This design was run with a modified .lib file in place of the original IHP SG13G2 PDK's. Gate delays, capacitances and power were changed (see the excerpt below), so these are not the results of the original IHP SG13G2. The PDK's .lef, .gds and wire RC files are unchanged.

--- src/rtl/alu_muldiv_seq.sv ---
// rtl/alu_muldiv_seq.sv - sequential RV32M/RV64M multiply/divide unit
//
// Iterative shift-add multiplier and restoring divider, one bit per cycle,
// with a start/busy/done handshake so the core can stall on M-extension ops.
//
// Optional feature macro: MULDIV_FAST_SPECIAL_EN
//   When defined, divide-by-zero, signed overflow and multiply-by-zero skip
//   the iterative CALC phase and complete shortly after acceptance.
//
// Parameters:
//   XLEN    operand/result width (32 or 64)
//
// Ports:
//   clk     rising-edge clock
//   rst_n   asynchronous active-low reset
//   start   operation request, sampled only in IDLE
//   flush   abort the operation in flight (also blocks acceptance)
//   op      funct3: MUL, MULH, MULHSU, MULHU, DIV, DIVU, REM, REMU
//   src_a   rs1 operand
//   src_b   rs2 operand
//   busy    high whenever the unit is not idle
//   done    one-cycle pulse, result valid
//   result  operation result, held until the next accepted start

module alu_muldiv_seq #(
  parameter int XLEN = 32
) (
  input  logic            clk,
  input  logic            rst_n,
  input  logic            start,
  input  logic            flush,
  input  logic [2:0]      op,
  input  logic [XLEN-1:0] src_a,
  input  logic [XLEN-1:0] src_b,
  output logic            busy,
  output logic            done,
  output logic [XLEN-1:0] result
);

  localparam int CW = $clog2(XLEN) + 1;

  localparam logic [2:0] OP_MUL    = 3'b000;
  localparam logic [2:0] OP_MULH   = 3'b001;
  localparam logic [2:0] OP_MULHSU = 3'b010;
  localparam logic [2:0] OP_MULHU  = 3'b011;
  localparam logic [2:0] OP_DIV    = 3'b100;
  localparam logic [2:0] OP_DIVU   = 3'b101;
  localparam logic [2:0] OP_REM    = 3'b110;

  typedef enum logic [1:0] {
    S_IDLE = 2'd0,
    S_CALC = 2'd1,
    S_FIX  = 2'd2,
    S_DONE = 2'd3
  } state_e;

  state_e            state_q, state_d;
  logic [2:0]        op_q;
  logic [CW-1:0]     cnt_q;
  logic              neg_q;       // negate product / quotient in FIX
  logic              neg_rem_q;   // negate remainder in FIX
  logic [2*XLEN-1:0] mcand_q;     // multiplicand, shifted left each step
  logic [XLEN-1:0]   mplier_q;    // multiplier, shifted right each step
  logic [2*XLEN-1:0] prod_q;
  logic [XLEN-1:0]   quot_q;      // starts as dividend, fills with quotient bits
  logic [XLEN:0]     rem_q;
  logic [XLEN-1:0]   dvsr_q;
  logic              busy_q, done_q;
  logic [XLEN-1:0]   result_q;

  assign busy   = busy_q;
  assign done   = done_q;
  assign result = result_q;

  // Acceptance and operand sign handling
  logic            accept;
  logic            a_signed, b_signed, a_neg, b_neg, b_zero;
  logic [XLEN-1:0] a_mag, b_mag;

  assign accept   = (state_q == S_IDLE) && start && !flush;
  assign a_signed = (op == OP_MULH) || (op == OP_MULHSU) || (op == OP_DIV) || (op == OP_REM);
  assign b_signed = (op == OP_MULH) || (op == OP_DIV) || (op == OP_REM);
  assign a_neg    = a_signed && src_a[XLEN-1];
  assign b_neg    = b_signed && src_b[XLEN-1];
  assign a_mag    = a_neg ? -src_a : src_a;
  assign b_mag    = b_neg ? -src_b : src_b;
  assign b_zero   = (src_b == '0);

  // Short-circuit results for the special cases; the regular datapath is
  // preloaded so that FIX (with sign flags cleared) yields these directly.
  logic            fast_hit;
  logic [XLEN-1:0] fast_quot, fast_rem;
`ifdef MULDIV_FAST_SPECIAL_EN
  logic sgn_ovf;
  assign sgn_ovf   = ((op == OP_DIV) || (op == OP_REM)) &&
                     (src_a == {1'b1, {(XLEN-1){1'b0}}}) && (src_b == '1);
  assign fast_hit  = op[2] ? (b_zero || sgn_ovf) : (b_zero || (src_a == '0));
  assign fast_quot = b_zero ? '1 : src_a;
  assign fast_rem  = b_zero ? src_a : '0;
`else
  assign fast_hit  = 1'b0;
  assign fast_quot = '0;
  assign fast_rem  = '0;
`endif

  // One multiply step and one restoring-divide step
  logic [2*XLEN-1:0] mul_sum;
  logic [XLEN+1:0]   rem_sh, rem_diff;
  logic              q_bit;
  logic              last_step;

  assign mul_sum   = prod_q + (mplier_q[0] ? mcand_q : '0);
  assign rem_sh    = {rem_q, quot_q[XLEN-1]};
  assign rem_diff  = rem_sh - {2'b00, dvsr_q};
  assign q_bit     = !rem_diff[XLEN+1];        // no borrow: divisor fits
  assign last_step = (cnt_q == CW'(XLEN - 1));

  // Sign correction and result selection
  logic [2*XLEN-1:0] prod_fix;
  logic [XLEN-1:0]   quot_fix, rem_fix, result_fix;

  always_comb begin
    prod_fix = neg_q ? -prod_q : prod_q;
    quot_fix = neg_q ? -quot_q : quot_q;
    rem_fix  = neg_rem_q ? -rem_q[XLEN-1:0] : rem_q[XLEN-1:0];
    case (op_q)
      OP_MUL:                      result_fix = prod_fix[XLEN-1:0];
      OP_MULH, OP_MULHSU, OP_MULHU: result_fix = prod_fix[2*XLEN-1:XLEN];
      OP_DIV, OP_DIVU:             result_fix = quot_fix;
      default:                     result_fix = rem_fix;
    endcase
  end

  // Next state
  always_comb begin
    state_d = state_q;
    case (state_q)
      S_IDLE: if (accept) state_d = fast_hit ? S_FIX : S_CALC;
      S_CALC: if (last_step) state_d = S_FIX;
      S_FIX:  state_d = S_DONE;
      S_DONE: state_d = S_IDLE;
      default: state_d = S_IDLE;
    endcase
    if (flush && (state_q != S_IDLE)) state_d = S_IDLE;
  end

  always_ff @(posedge clk or negedge rst_n) begin
    if (!rst_n) begin
      state_q   <= S_IDLE;
      op_q      <= '0;
      cnt_q     <= '0;
      neg_q     <= 1'b0;
      neg_rem_q <= 1'b0;
      mcand_q   <= '0;
      mplier_q  <= '0;
      prod_q    <= '0;
      quot_q    <= '0;
      rem_q     <= '0;
      dvsr_q    <= '0;
      busy_q    <= 1'b0;
      done_q    <= 1'b0;
      result_q  <= '0;
    end else begin
      state_q <= state_d;
      busy_q  <= (state_d != S_IDLE);
      done_q  <= (state_q == S_FIX) && (state_d == S_DONE);

      case (state_q)
        S_IDLE: begin
          if (accept) begin
            op_q      <= op;
            cnt_q     <= '0;
            // Divide by zero returns all ones unsigned, so its quotient
            // must not be sign-corrected.
            neg_q     <= (a_neg ^ b_neg) && !(op[2] && b_zero);
            neg_rem_q <= a_neg;
            mcand_q   <= {{XLEN{1'b0}}, a_mag};
            mplier_q  <= b_mag;
            prod_q    <= '0;
            quot_q    <= a_mag;
            rem_q     <= '0;
            dvsr_q    <= b_mag;
            if (fast_hit) begin
              neg_q     <= 1'b0;
              neg_rem_q <= 1'b0;
              quot_q    <= fast_quot;
              rem_q     <= {1'b0, fast_rem};
            end
          end
        end
        S_CALC: begin
          cnt_q <= cnt_q + CW'(1);
          if (op_q[2]) begin
            quot_q <= {quot_q[XLEN-2:0], q_bit};
            rem_q  <= q_bit ? rem_diff[XLEN:0] : rem_sh[XLEN:0];
          end else begin
            prod_q   <= mul_sum;
            mcand_q  <= mcand_q << 1;
            mplier_q <= mplier_q >> 1;
          end
        end
        S_FIX: begin
          if (!flush) result_q <= result_fix;
        end
        default: ;
      endcase
    end
  end

endmodule

--- config.mk ---
export PLATFORM = ihp-sg13g2
export DESIGN_NAME = alu_muldiv_seq
export DESIGN_NICKNAME = d
export VERILOG_FILES = /design/src/rtl/alu_muldiv_seq.sv
export SDC_FILE = /design/constraint.sdc
export NUM_CORES = 1
export LEC_CHECK = 0
export BUFFER_PORTS_ARGS = -buffer_cell sg13g2_buf_2
export CORE_MARGIN = 20
export CORE_UTILIZATION = 60
export CTS_BUF_LIST = sg13g2_buf_4 sg13g2_buf_8 sg13g2_buf_16
export CTS_CLUSTER_DIAMETER = 60
export DETAILED_ROUTE_END_ITERATION = 10
export HOLD_SLACK_MARGIN = 0.08
export LIB_FILES = /design/modified/sg13g2_stdcell_typ_1p20V_25C.lib
export PLACE_DENSITY = 0.79
export RECOVER_POWER = 100
export SETUP_SLACK_MARGIN = 0.1
export SYNTH_ARGS = -nofsm -noshare
export SYNTH_HDL_FRONTEND = slang
export SYNTH_SLANG_ARGS = --single-unit
--- constraint.sdc ---
create_clock -name clk -period 5.8 [get_ports clk]
set_input_delay 1.16 -clock clk [delete_from_list [all_inputs] [get_ports clk]]
set_output_delay 1.16 -clock clk [all_outputs]
set_load 0.02 [all_outputs]
--- ihp-sg13g2_excerpts/config.mk ---
# Some lines of ihp-sg13g2/config.mk
# A value set with ?= is a default, which the design's own settings replace.
export DONT_USE_CELLS += \
sg13g2_lgcp_1 \
sg13g2_sighold \
sg13g2_slgcp_1 \
sg13g2_dfrbp_2
export CORE_MARGIN ?= 17.5
export PLACE_DENSITY ?= 0.65
export MIN_ROUTING_LAYER    ?= Metal2
export MAX_ROUTING_LAYER    ?= Metal5
--- ihp-sg13g2_excerpts/tech.lef ---
# Some lines of ihp-sg13g2/lef/sg13g2_tech.lef
LAYER Metal1
  TYPE ROUTING ;
  DIRECTION HORIZONTAL ;
  PITCH 0.42 ;
  WIDTH 0.16 ;
END Metal1
LAYER Metal2
  TYPE ROUTING ;
  DIRECTION VERTICAL ;
  PITCH 0.48 ;
  WIDTH 0.20 ;
END Metal2
LAYER Metal3
  TYPE ROUTING ;
  DIRECTION HORIZONTAL ;
  PITCH 0.42 ;
  WIDTH 0.20 ;
END Metal3
LAYER Metal4
  TYPE ROUTING ;
  DIRECTION VERTICAL ;
  PITCH 0.48 ;
  WIDTH 0.20 ;
END Metal4
LAYER Metal5
  TYPE ROUTING ;
  DIRECTION HORIZONTAL ;
  PITCH 0.42 ;
  WIDTH 0.20 ;
END Metal5
# Some lines of ihp-sg13g2/lef/sg13g2_stdcell.lef
SITE CoreSite
  CLASS CORE ;
  SIZE 0.48 BY 3.78 ;
END CoreSite
--- ihp-sg13g2_excerpts/setRC.tcl ---
# Some lines of ihp-sg13g2/setRC.tcl
# Resistance in kohm and capacitance in pF, per um of wire. Final timing uses extracted values instead.
set_layer_rc -layer Metal2 -resistance 2.53519E-03 -capacitance 1.69121E-04
set_layer_rc -layer Metal3 -resistance 1.54329E-03 -capacitance 1.82832E-04
set_layer_rc -layer Metal4 -resistance 6.31424E-04 -capacitance 1.66454E-04
set_layer_rc -layer Metal5 -resistance 6.84051E-04 -capacitance 8.57431E-05
set_wire_rc -signal -resistance 2.07259E-03 -capacitance 1.73072E-04
set_wire_rc -clock -resistance 2.48603E-03 -capacitance 1.44812E-04
--- ihp-sg13g2_excerpts/modified/cells.lib ---
/* modified .lib: these are not the original PDK's values */
/* Excerpt of the modified library that the flow read. It holds, for a selection of cell families,
   the type with the most total area after synthesis. Some cells of the worst setup path after
   synthesis are included. Some of that path's arcs have their delay table, with only the index
   points near the path's slews and loads. The other tables are samples, cut to their first index
   points. Everything else is left out. */
/* /design/modified/sg13g2_stdcell_typ_1p20V_25C.lib (modified) */
library (sg13g2_stdcell_typ_1p20V_25C) {
  delay_model : table_lookup;
  capacitive_load_unit (1,pf);
  leakage_power_unit : "1pW";
  time_unit : "1ns";
  voltage_unit : "1V";
  nom_voltage : 1.2;
  power_lut_template (POWER_7x7ds1) {
    variable_1 : input_transition_time;
    variable_2 : total_output_net_capacitance;
  }
  lu_table_template (TIMING_DELAY_7x7ds1) {
    variable_1 : input_net_transition;
    variable_2 : total_output_net_capacitance;
  }
  power_lut_template (passive_POWER_7x1ds1) {
    variable_1 : input_transition_time;
  }
  cell (sg13g2_a21oi_1) {
    area : 9.072;
    pin (Y) {
      direction : "output";
      function : "!((A1*A2)+B1)";
      timing () {
        related_pin : "A2";
        timing_sense : negative_unate;
        timing_type : combinational;
        cell_rise (TIMING_DELAY_7x7ds1) {
          index_1 ("0.0186, 0.0966");
          index_2 ("0.001, 0.0234, 0.039");
          values ( \
            "0.0390113, 0.13238, 0.196527", \
            "0.0590184, 0.155942, 0.220189" \
          );
        }
      }
    }
    pin (A1) {
      direction : "input";
      capacitance : 0.00385782;
    }
    pin (A2) {
      direction : "input";
      capacitance : 0.00390335;
    }
    pin (B1) {
      direction : "input";
      capacitance : 0.00368421;
    }
  }
  cell (sg13g2_a22oi_1) {
    area : 10.8486;
    cell_leakage_power : 141.642;
    pin (Y) {
      direction : "output";
      function : "!((A1*A2)+(B1*B2))";
    }
    pin (A1) {
      direction : "input";
      capacitance : 0.00397262;
    }
    pin (A2) {
      direction : "input";
      capacitance : 0.00396248;
    }
    pin (B1) {
      direction : "input";
      capacitance : 0.00388847;
    }
    pin (B2) {
      direction : "input";
      capacitance : 0.0038597;
    }
  }
  cell (sg13g2_and2_1) {
    area : 9.072;
    cell_leakage_power : 127.977;
    pin (X) {
      direction : "output";
      function : "(A*B)";
      timing () {
        related_pin : "A";
        timing_sense : positive_unate;
        timing_type : combinational;
        cell_rise (TIMING_DELAY_7x7ds1) {
          index_1 ("0.0186, 0.0966");
          index_2 ("0.001, 0.0234");
          values ( \
            "0.0397785, 0.0810492", \
            "0.0590923, 0.100947" \
          );
        }
      }
    }
    pin (A) {
      direction : "input";
      capacitance : 0.00292394;
    }
    pin (B) {
      direction : "input";
      capacitance : 0.00291654;
    }
  }
  cell (sg13g2_buf_1) {
    area : 7.2576;
    cell_leakage_power : 81.6346;
    pin (X) {
      direction : "output";
      function : "A";
    }
    pin (A) {
      direction : "input";
      capacitance : 0.00208232;
    }
  }
  cell (sg13g2_buf_8) {
    area : 23.5872;
    pin (X) {
      direction : "output";
      function : "A";
      timing () {
        related_pin : "A";
        timing_sense : positive_unate;
        timing_type : combinational;
        cell_fall (TIMING_DELAY_7x7ds1) {
          index_1 ("0.0186, 0.0966, 0.174");
          index_2 ("0.001, 0.1872");
          values ( \
            "0.0498022, 0.101581", \
            "0.0791564, 0.131891", \
            "0.0987002, 0.153145" \
          );
        }
      }
    }
    pin (A) {
      direction : "input";
      capacitance : 0.00788052;
    }
  }
  cell (sg13g2_dfrbpq_1) {
    area : 48.9888;
    cell_leakage_power : 326.73;
    pin (Q) {
      direction : "output";
      function : "IQ";
      timing () {
        related_pin : "CLK";
        timing_sense : non_unate;
        timing_type : rising_edge;
        cell_rise (TIMING_DELAY_7x7ds1) {
          index_1 ("0.0186, 0.0966, 0.174");
          index_2 ("0.001, 0.0234, 0.039");
          values ( \
            "0.114108, 0.161736, 0.193357", \
            "0.141535, 0.189582, 0.221288", \
            "0.160273, 0.208232, 0.23993" \
          );
        }
      }
    }
    pin (CLK) {
      direction : "input";
      capacitance : 0.00274198;
      internal_power () {
        rise_power (passive_POWER_7x1ds1) {
          index_1 ("0.0186, 0.0966, 0.174");
          values ( \
            "0.0125934, 0.012153, 0.0121831" \
          );
        }
      }
    }
    pin (D) {
      direction : "input";
      capacitance : 0.00140542;
    }
    pin (RESET_B) {
      direction : "input";
      capacitance : 0.00503579;
    }
    ff (IQ,IQN) {
      clear : "RESET_B'";
      clocked_on : "CLK";
      next_state : "D";
    }
  }
  cell (sg13g2_inv_1) {
    area : 5.4432;
    cell_leakage_power : 40.9521;
    pin (Y) {
      direction : "output";
      function : "!(A)";
      timing () {
        related_pin : "A";
        timing_sense : negative_unate;
        timing_type : combinational;
        cell_rise (TIMING_DELAY_7x7ds1) {
          index_1 ("0.0186, 0.0966");
          index_2 ("0.001, 0.0234");
          values ( \
            "0.0189195, 0.0781051", \
            "0.0366467, 0.117189" \
          );
        }
      }
    }
    pin (A) {
      direction : "input";
      capacitance : 0.00263805;
    }
  }
  cell (sg13g2_mux2_1) {
    area : 18.144;
    cell_leakage_power : 184.754;
    pin (X) {
      direction : "output";
      function : "(!S*A0)+(S*A1)";
      timing () {
        related_pin : "A0";
        timing_sense : positive_unate;
        timing_type : combinational;
        cell_rise (TIMING_DELAY_7x7ds1) {
          index_1 ("0.0186, 0.0966");
          index_2 ("0.001, 0.0234, 0.039");
          values ( \
            "0.049768, 0.0942547, 0.122218", \
            "0.0721395, 0.116836, 0.14486" \
          );
        }
      }
    }
    pin (A0) {
      direction : "input";
      capacitance : 0.00261372;
    }
    pin (A1) {
      direction : "input";
      capacitance : 0.00271153;
    }
    pin (S) {
      direction : "input";
      capacitance : 0.00474729;
    }
  }
  cell (sg13g2_nand2_1) {
    area : 7.2576;
    cell_leakage_power : 92.62;
    pin (Y) {
      direction : "output";
      function : "!(A*B)";
    }
    pin (A) {
      direction : "input";
      capacitance : 0.00314566;
    }
    pin (B) {
      direction : "input";
      capacitance : 0.00324615;
    }
  }
  cell (sg13g2_nand4_1) {
    area : 10.8864;
    pin (Y) {
      direction : "output";
      function : "!(A*B*C*D)";
      timing () {
        related_pin : "D";
        timing_sense : negative_unate;
        timing_type : combinational;
        cell_fall (TIMING_DELAY_7x7ds1) {
          index_1 ("0.0186, 0.0966, 0.174, 0.3294");
          index_2 ("0.001, 0.0234, 0.039");
          values ( \
            "0.0680242, 0.21393, 0.31442", \
            "0.0892111, 0.237788, 0.338574", \
            "0.10373, 0.257018, 0.358245", \
            "0.125042, 0.290292, 0.394065" \
          );
        }
      }
    }
    pin (A) {
      direction : "input";
      capacitance : 0.00312942;
    }
    pin (B) {
      direction : "input";
      capacitance : 0.00328127;
    }
    pin (C) {
      direction : "input";
      capacitance : 0.00330169;
    }
    pin (D) {
      direction : "input";
      capacitance : 0.00326928;
    }
  }
  cell (sg13g2_nor2_1) {
    area : 7.2576;
    cell_leakage_power : 47.2664;
    pin (Y) {
      direction : "output";
      function : "!(A+B)";
    }
    pin (A) {
      direction : "input";
      capacitance : 0.00288865;
    }
    pin (B) {
      direction : "input";
      capacitance : 0.00277311;
    }
  }
  cell (sg13g2_nor4_2) {
    area : 21.7728;
    pin (Y) {
      direction : "output";
      function : "!(A+B+C+D)";
      timing () {
        related_pin : "D";
        timing_sense : negative_unate;
        timing_type : combinational;
        cell_rise (TIMING_DELAY_7x7ds1) {
          index_1 ("0.0186, 0.0966, 0.174, 0.3294");
          index_2 ("0.001, 0.0468");
          values ( \
            "0.0404728, 0.220944", \
            "0.0562492, 0.237595", \
            "0.0678665, 0.255343", \
            "0.0841159, 0.292753" \
          );
        }
      }
    }
    pin (A) {
      direction : "input";
      capacitance : 0.00547094;
    }
    pin (B) {
      direction : "input";
      capacitance : 0.0054313;
    }
    pin (C) {
      direction : "input";
      capacitance : 0.00538846;
    }
    pin (D) {
      direction : "input";
      capacitance : 0.00525727;
    }
  }
  cell (sg13g2_o21ai_1) {
    area : 9.072;
    cell_leakage_power : 70.9184;
    pin (Y) {
      direction : "output";
      function : "!((A1+A2)*B1)";
      timing () {
        related_pin : "A2";
        timing_sense : negative_unate;
        timing_type : combinational;
        cell_fall (TIMING_DELAY_7x7ds1) {
          index_1 ("0.0186, 0.0966, 0.174");
          index_2 ("0.001, 0.0234");
          values ( \
            "0.0275257, 0.0935711", \
            "0.0437959, 0.118119", \
            "0.0526899, 0.138356" \
          );
        }
      }
      internal_power () {
        related_pin : "B1";
        rise_power (POWER_7x7ds1) {
          index_1 ("0.0186, 0.0966, 0.174");
          index_2 ("0.001, 0.0234, 0.039");
          values ( \
            "0.00207137, 0.00269951, 0.00269018", \
            "0.00188378, 0.00241082, 0.00245849", \
            "0.00206514, 0.0022339, 0.00240067" \
          );
        }
      }
    }
    pin (A1) {
      direction : "input";
      capacitance : 0.00414701;
    }
    pin (A2) {
      direction : "input";
      capacitance : 0.00410894;
    }
    pin (B1) {
      direction : "input";
      capacitance : 0.00394784;
    }
  }
  cell (sg13g2_or2_1) {
    area : 9.072;
    cell_leakage_power : 66.6391;
    pin (X) {
      direction : "output";
      function : "(A+B)";
    }
    pin (A) {
      direction : "input";
      capacitance : 0.00313531;
    }
    pin (B) {
      direction : "input";
      capacitance : 0.00291734;
    }
  }
  cell (sg13g2_or3_1) {
    area : 12.7008;
    pin (X) {
      direction : "output";
      function : "(A+B+C)";
      timing () {
        related_pin : "C";
        timing_sense : positive_unate;
        timing_type : combinational;
        cell_fall (TIMING_DELAY_7x7ds1) {
          index_1 ("0.0186, 0.0966, 0.174, 0.3294");
          index_2 ("0.001, 0.0234");
          values ( \
            "0.0698368, 0.116163", \
            "0.0876091, 0.134339", \
            "0.101906, 0.149447", \
            "0.123619, 0.172521" \
          );
        }
      }
    }
    pin (A) {
      direction : "input";
      capacitance : 0.00329467;
    }
    pin (B) {
      direction : "input";
      capacitance : 0.00321009;
    }
    pin (C) {
      direction : "input";
      capacitance : 0.00305191;
    }
  }
  cell (sg13g2_xnor2_1) {
    area : 14.5152;
    cell_leakage_power : 179.186;
    pin (Y) {
      direction : "output";
      function : "!(A^B)";
      timing () {
        related_pin : "A";
        timing_sense : non_unate;
        timing_type : combinational;
        cell_rise (TIMING_DELAY_7x7ds1) {
          index_1 ("0.0186, 0.0966, 0.174");
          index_2 ("0.001, 0.0234, 0.039");
          values ( \
            "0.0478686, 0.164045, 0.243185", \
            "0.0721053, 0.192353, 0.271814", \
            "0.0871615, 0.216803, 0.29695" \
          );
        }
      }
      internal_power () {
        related_pin : "B";
        rise_power (POWER_7x7ds1) {
          index_1 ("0.0186, 0.0966");
          index_2 ("0.001, 0.0234, 0.039");
          values ( \
            "0.011057, 0.011011, 0.0107602", \
            "0.0105883, 0.0108074, 0.0107542" \
          );
        }
      }
    }
    pin (A) {
      direction : "input";
      capacitance : 0.00550935;
    }
    pin (B) {
      direction : "input";
      capacitance : 0.00498654;
    }
  }
}
Results with the modified .lib:
### Use of the excerpt's cells after synthesis

Cells by type
* dfrbpq_1: count 304, area 14892.6 µm²
* o21ai_1: count 511, area 4635.8 µm²
* xnor2_1: count 249, area 3614.3 µm²
* nand2_1: count 422, area 3062.7 µm²
* buf_1: count 387, area 2808.7 µm²
* a22oi_1: count 213, area 2310.8 µm²
* a21oi_1: count 214, area 1941.4 µm²
* nor2_1: count 216, area 1567.6 µm²
* inv_1: count 190, area 1034.2 µm²
* or2_1: count 62, area 562.5 µm²
* and2_1: count 49, area 444.5 µm²
* mux2_1: count 21, area 381.0 µm²
* nand4_1: count 22, area 239.5 µm²
* buf_8: count 10, area 235.9 µm²
* nor4_2: count 9, area 196.0 µm²
* or3_1: count 14, area 177.8 µm²
* other types (21): count 677, area 7573.3 µm²
* all cells: count 3570, area 45678.5 µm²

### Slew, load and delay along the worst setup path after synthesis

No wires, ideal clock.

* kind: input -> register
* arrival at the input port: 1.1600 ns

Arc by arc
* buf_8: timing arc A to X, transitions fall to fall, slew at the input 0.0000 ns, output load 0.0180 pF, arc delay 0.0475 ns, output arrival 1.2075 ns
* nor4_2: timing arc A to Y, transitions fall to rise, slew at the input 0.0172 ns, output load 0.0136 pF, arc delay 0.1211 ns, output arrival 1.3286 ns
* nand4_1: timing arc D to Y, transitions rise to fall, slew at the input 0.1131 ns, output load 0.0088 pF, arc delay 0.1440 ns, output arrival 1.4727 ns
* or3_1: timing arc C to X, transitions fall to fall, slew at the input 0.1106 ns, output load 0.0121 pF, arc delay 0.1135 ns, output arrival 1.5861 ns
* nor3_2: timing arc C to Y, transitions fall to rise, slew at the input 0.0386 ns, output load 0.0140 pF, arc delay 0.0724 ns, output arrival 1.6586 ns
* nand3b_1: timing arc B to Y, transitions rise to fall, slew at the input 0.0810 ns, output load 0.0033 pF, arc delay 0.0742 ns, output arrival 1.7328 ns
* buf_4: timing arc A to X, transitions fall to fall, slew at the input 0.0498 ns, output load 0.0141 pF, arc delay 0.0684 ns, output arrival 1.8012 ns
* nor4_2: timing arc C to Y, transitions fall to rise, slew at the input 0.0213 ns, output load 0.0092 pF, arc delay 0.0921 ns, output arrival 1.8933 ns
* nand4_1: timing arc D to Y, transitions rise to fall, slew at the input 0.0903 ns, output load 0.0109 pF, arc delay 0.1531 ns, output arrival 2.0464 ns
* nor4_2: timing arc D to Y, transitions fall to rise, slew at the input 0.1278 ns, output load 0.0102 pF, arc delay 0.0978 ns, output arrival 2.1441 ns
* nand3_1: timing arc C to Y, transitions rise to fall, slew at the input 0.1019 ns, output load 0.0033 pF, arc delay 0.0806 ns, output arrival 2.2248 ns
* buf_4: timing arc A to X, transitions fall to fall, slew at the input 0.0470 ns, output load 0.0148 pF, arc delay 0.0677 ns, output arrival 2.2925 ns
* nor4_2: timing arc D to Y, transitions fall to rise, slew at the input 0.0216 ns, output load 0.0054 pF, arc delay 0.0586 ns, output arrival 2.3510 ns
* nor2b_2: timing arc B_N to Y, transitions rise to rise, slew at the input 0.0705 ns, output load 0.0059 pF, arc delay 0.0769 ns, output arrival 2.4280 ns
* nand2b_1: timing arc B to Y, transitions rise to fall, slew at the input 0.0287 ns, output load 0.0077 pF, arc delay 0.0571 ns, output arrival 2.4850 ns
* a21oi_1: timing arc A2 to Y, transitions fall to rise, slew at the input 0.0484 ns, output load 0.0043 pF, arc delay 0.0608 ns, output arrival 2.5458 ns
* o21ai_1: timing arc A2 to Y, transitions rise to fall, slew at the input 0.0463 ns, output load 0.0038 pF, arc delay 0.0420 ns, output arrival 2.5878 ns
* o21ai_1: timing arc B1 to Y, transitions fall to rise, slew at the input 0.0343 ns, output load 0.0043 pF, arc delay 0.0302 ns, output arrival 2.6180 ns
* o21ai_1: timing arc A2 to Y, transitions rise to fall, slew at the input 0.0570 ns, output load 0.0014 pF, arc delay 0.0368 ns, output arrival 2.6548 ns

* arrival: 2.6548 ns
* data required time: 5.7114 ns
* path slack: 3.0565 ns

Results with the modified .lib:
==> out/qor.yml <==
logic_synthesis:
  syn-instance-count: 3570
  synth_top_cell_area_share_pct: 32.6
  synth.area.mux_share_pct: 0.834
  synth_area_leader_cell: "dfrbpq_1"
  synth_commonest_cells: "511 x o21ai_1, 422 x nand2_1, 387 x buf_1, 304 x dfrbpq_1, 249 x xnor2_1"
  synth-xor-area-share_pct: 11.5
  syn-num-nets: 3641
  synth_comb_area_leader: "compound AO/OA/AOI/OAI gates"
  synth_ff_type: "dfrbpq_1"
  synth-seq-cells: 304
  yosysWarnings: 1
  synthDistinctLibCells: 37
  seq_area_frac_synth_pct: 32.6
  synth_compound_area_share_pct: 22.4
  avgSynthCellArea_um2: 12.8
  synth_top_cells_by_area: "dfrbpq_1 33%, o21ai_1 10%, xnor2_1 7.9%"
  netlist_area_mm2: 0.0457
  synthSimpleGateAreaFrac_pct: 22.0
  yosysMostFrequentCell: "o21ai_1"
sta:
  fin_crit_sh_pct: 54.2
  maxSlewViolCount: 0
  tightestPinTransition_ns: 0.379
  period_needed_ns: 3.14
  finClkSkew_ns: 0.0136
  slew_headroom_pct: 84.9
  worst_slack_ns: 2.66
  finalSetupViolCount: 0
  drv_fanout: 0
  hold_viol_final: 0
  max_freq_ghz: 0.318
  rsz0062_at_grt: "false"
  final.setup.tns_ns: 0
floorplanning:
  core.rowCount: 72
  die_w_um: 316
  taps: 0
  die_h_um: 316
  core_mm2: 0.0750
  initial_utilization_pct: 60.9
  die-area_mm2: 0.0998
  ios: 105
clocking:
  cts_buffers: 56
  clk_pin_slew_ns: 0.02
  cts_tree: "built"
  htree_levels: 3
  cts-resized-gates: 0
  ctsHoldBuffers: 0
  cts_sinks: 304
  clk_latency_ns: 0.26
  root_buffer: "buf_8"
  post-cts-setup-buffer-count: 0
  cts_buffer_depth: 3
worst_setup_path:
  critical_path_buf_inv_count: 1
  worstSetupPathType: "input port to flip-flop"
  cp_max_fo: 6
  crit_slowest_cell: "nand4_1"
  path_cells: "buf_1 > nor4_1 > nand4_1 > or3_1 > nor3_1 > nand3b_1 > nor4_1 > nand4_1 > nor4_1 > nand3_1 > nor4_1 > nor2b_1 > nand2b_1 > a21oi_1 > o21ai_1 > o21ai_1 > o21ai_1"
  cp-start-kind: "input port"
  r2r_slack_ns: 2.93
  crit_family: "simple AND/OR/NAND/NOR gates"
  crit_path_end_kind: "flip-flop"
  cp.arrival_ns: 3.31
  required_ns: 5.96
  cp_slowest_stage_delay_ns: 0.22
  cpMostUsedCell: "nor4_1"
global_routing:
  track_usage_pct: 13.0
  grt_pass1_wl_um: 157000
  grt_overflow_total: 0
  grt_max_degree: 9
  grt_pass1_vias: 23500
  antenna_found_initial: 0
final_layout:
  final_nets: 3720
  diodes: 0
  post-route-util_pct: 64.3
  drive_above_1_share_pct: 3.98
  syn_to_final_growth_pct: 5.47
  stdcell_count: 3671
  fill_cells: 3899
power_and_ir_drop:
  peakVddDrop_mv: 9.24
  powerDensity_mw_per_mm2: 214
  leakage_nw: 1450
flow_run:
  max_cap_viol_count: 0
routing:
  drt_first_pass_iters: 5
  drt_wl_total_um: 102000
  drtIter0Drc: 1973
  wl_per_cell_um: 27.7
  ant_nets: 0
  dr_total_vias: 25300
  drc: 0
  post_drt_via_cell_ratio: 6.88
place:
  gp_congestion: 0.539
  pre_cts_slack_ns: 2.75
  place_hpwl_um: 81100
  port_buffers: 104
  dp.cells: 3591
outcome:
  status: "complete, no violations"
hold_path:
  holdCritPathClass: "flip-flop to flip-flop"
==> kinds of logic (layout without fill, tap and decap cells) <==
logic type / Yosys count / in the layout
DFF: 304 / 304
xor gates and xnor gates: 362 / 362
buffers and inverters: 658 / 759
AOI/OAI and AO/OA: 1039 / 1039
muxes: 21 / 21
and+or+nand+nor: 1186 / 1186
==> cell usage in the layout (no fill, tap or decap), types with 64 or more instances in the layout <==
cell / n
xor2_1: 113
nand2_1: 423
xnor2_1: 249
buf_2: 64
a22oi_1: 213
a21oi_1: 214
nand3_1: 89
nor2_1: 216
o21ai_1: 511
dfrbpq_1: 304
buf_1: 422
nand2b_1: 64
inv_1: 195
nor2b_1: 120
==> routing by layer <==
metal | share of wire [%] | up-vias | track usage (%) | routed length, µm
Metal1 | - | 12300 | - | -
Metal5 | 0.25 | - | 0.0414 | 252
Metal3 | 44 | 1301 | 20.2 | 44300
Metal2 | 48 | 11600 | 32.2 | 49000
Metal4 | 7.9 | 23 | 0.978 | 8000
==> where the power goes <==
| group | switching, mW | internal, mW |
|---|---|---|
| combinational | 2.08 | 1.47 |
| clock | 0.689 | 1.69 |
| sequential | 0.437 | 3.93 |
| total | 3.20 | 7.10 |
==> final timing paths <==
| check | from | to | depth (start not counted) |
|---|---|---|---|
| max | src_b[0] | neg_q | 17 |
| min | result[5] | result[5] | 2 |
| max reg2reg | rem_q[1] | rem_q[12] | 20 |
| min reg2reg | result[5] | result[5] | 2 |
| max in group asynchronous | rst_n | dvsr_q[22] | 8 |
| min in group asynchronous | rst_n | mcand_q[12] | 1 |
==> state kept, by name, indices dropped and copies added, names as in the netlist <==
signal     cells
done           1
busy           1
neg_q          1
prod_q        64
result        32
state_q        2
rem_q         33
quot_q        32
mcand_q       64
mplier_q      32
dvsr_q        32
op_q           3
cnt_q          6
neg_rem_q      1
==> worst register-to-register path: stages, from the launching register on <==
cell,delay [ns]
dfrbpq_1,0.21
inv_1,0.11
o21ai_1,0.11
o21ai_1,0.14
a221oi_1,0.15
nand3b_1,0.12
a221oi_1,0.07
nor4_1,0.22
a21oi_1,0.11
o21ai_1,0.13
a221oi_1,0.12
mux2_1,0.10
nor4_1,0.32
buf_1,0.19
buf_1,0.13
buf_1,0.12
buf_1,0.15
inv_1,0.10
nor2_1,0.06
xnor2_1,0.08
o21ai_1,0.04
==> layout make-up <==
| type | count | area (µm²) | area share, % |
|---|---|---|---|
| Clock buffer | 66 | 2670 | 5.54 |
| Clock inverter | 14 | 105 | 0.218 |
| Inverter | 193 | 1050 | 2.19 |
| Multi-Input combinational cell | 2608 | 25800 | 53.6 |
| Sequential cell | 304 | 14900 | 30.9 |
| Timing Repair Buffer | 486 | 3640 | 7.56 |
==> stage by stage <==
stage | power [mW] | hold WS (ns) | cell area [µm²]
3_3_place_gp | 7.71 | 0.197 | 45600
5_1_grt | 10.7 | 0.218 | 48200
2_1_floorplan | 7.19 | 0.194 | 45700
3_5_place_dp | 7.85 | 0.200 | 45600
4_1_cts | 10.2 | 0.204 | 48400
6_report | 10.3 | 0.201 | 48200
(Power assumes the default switching activity.)
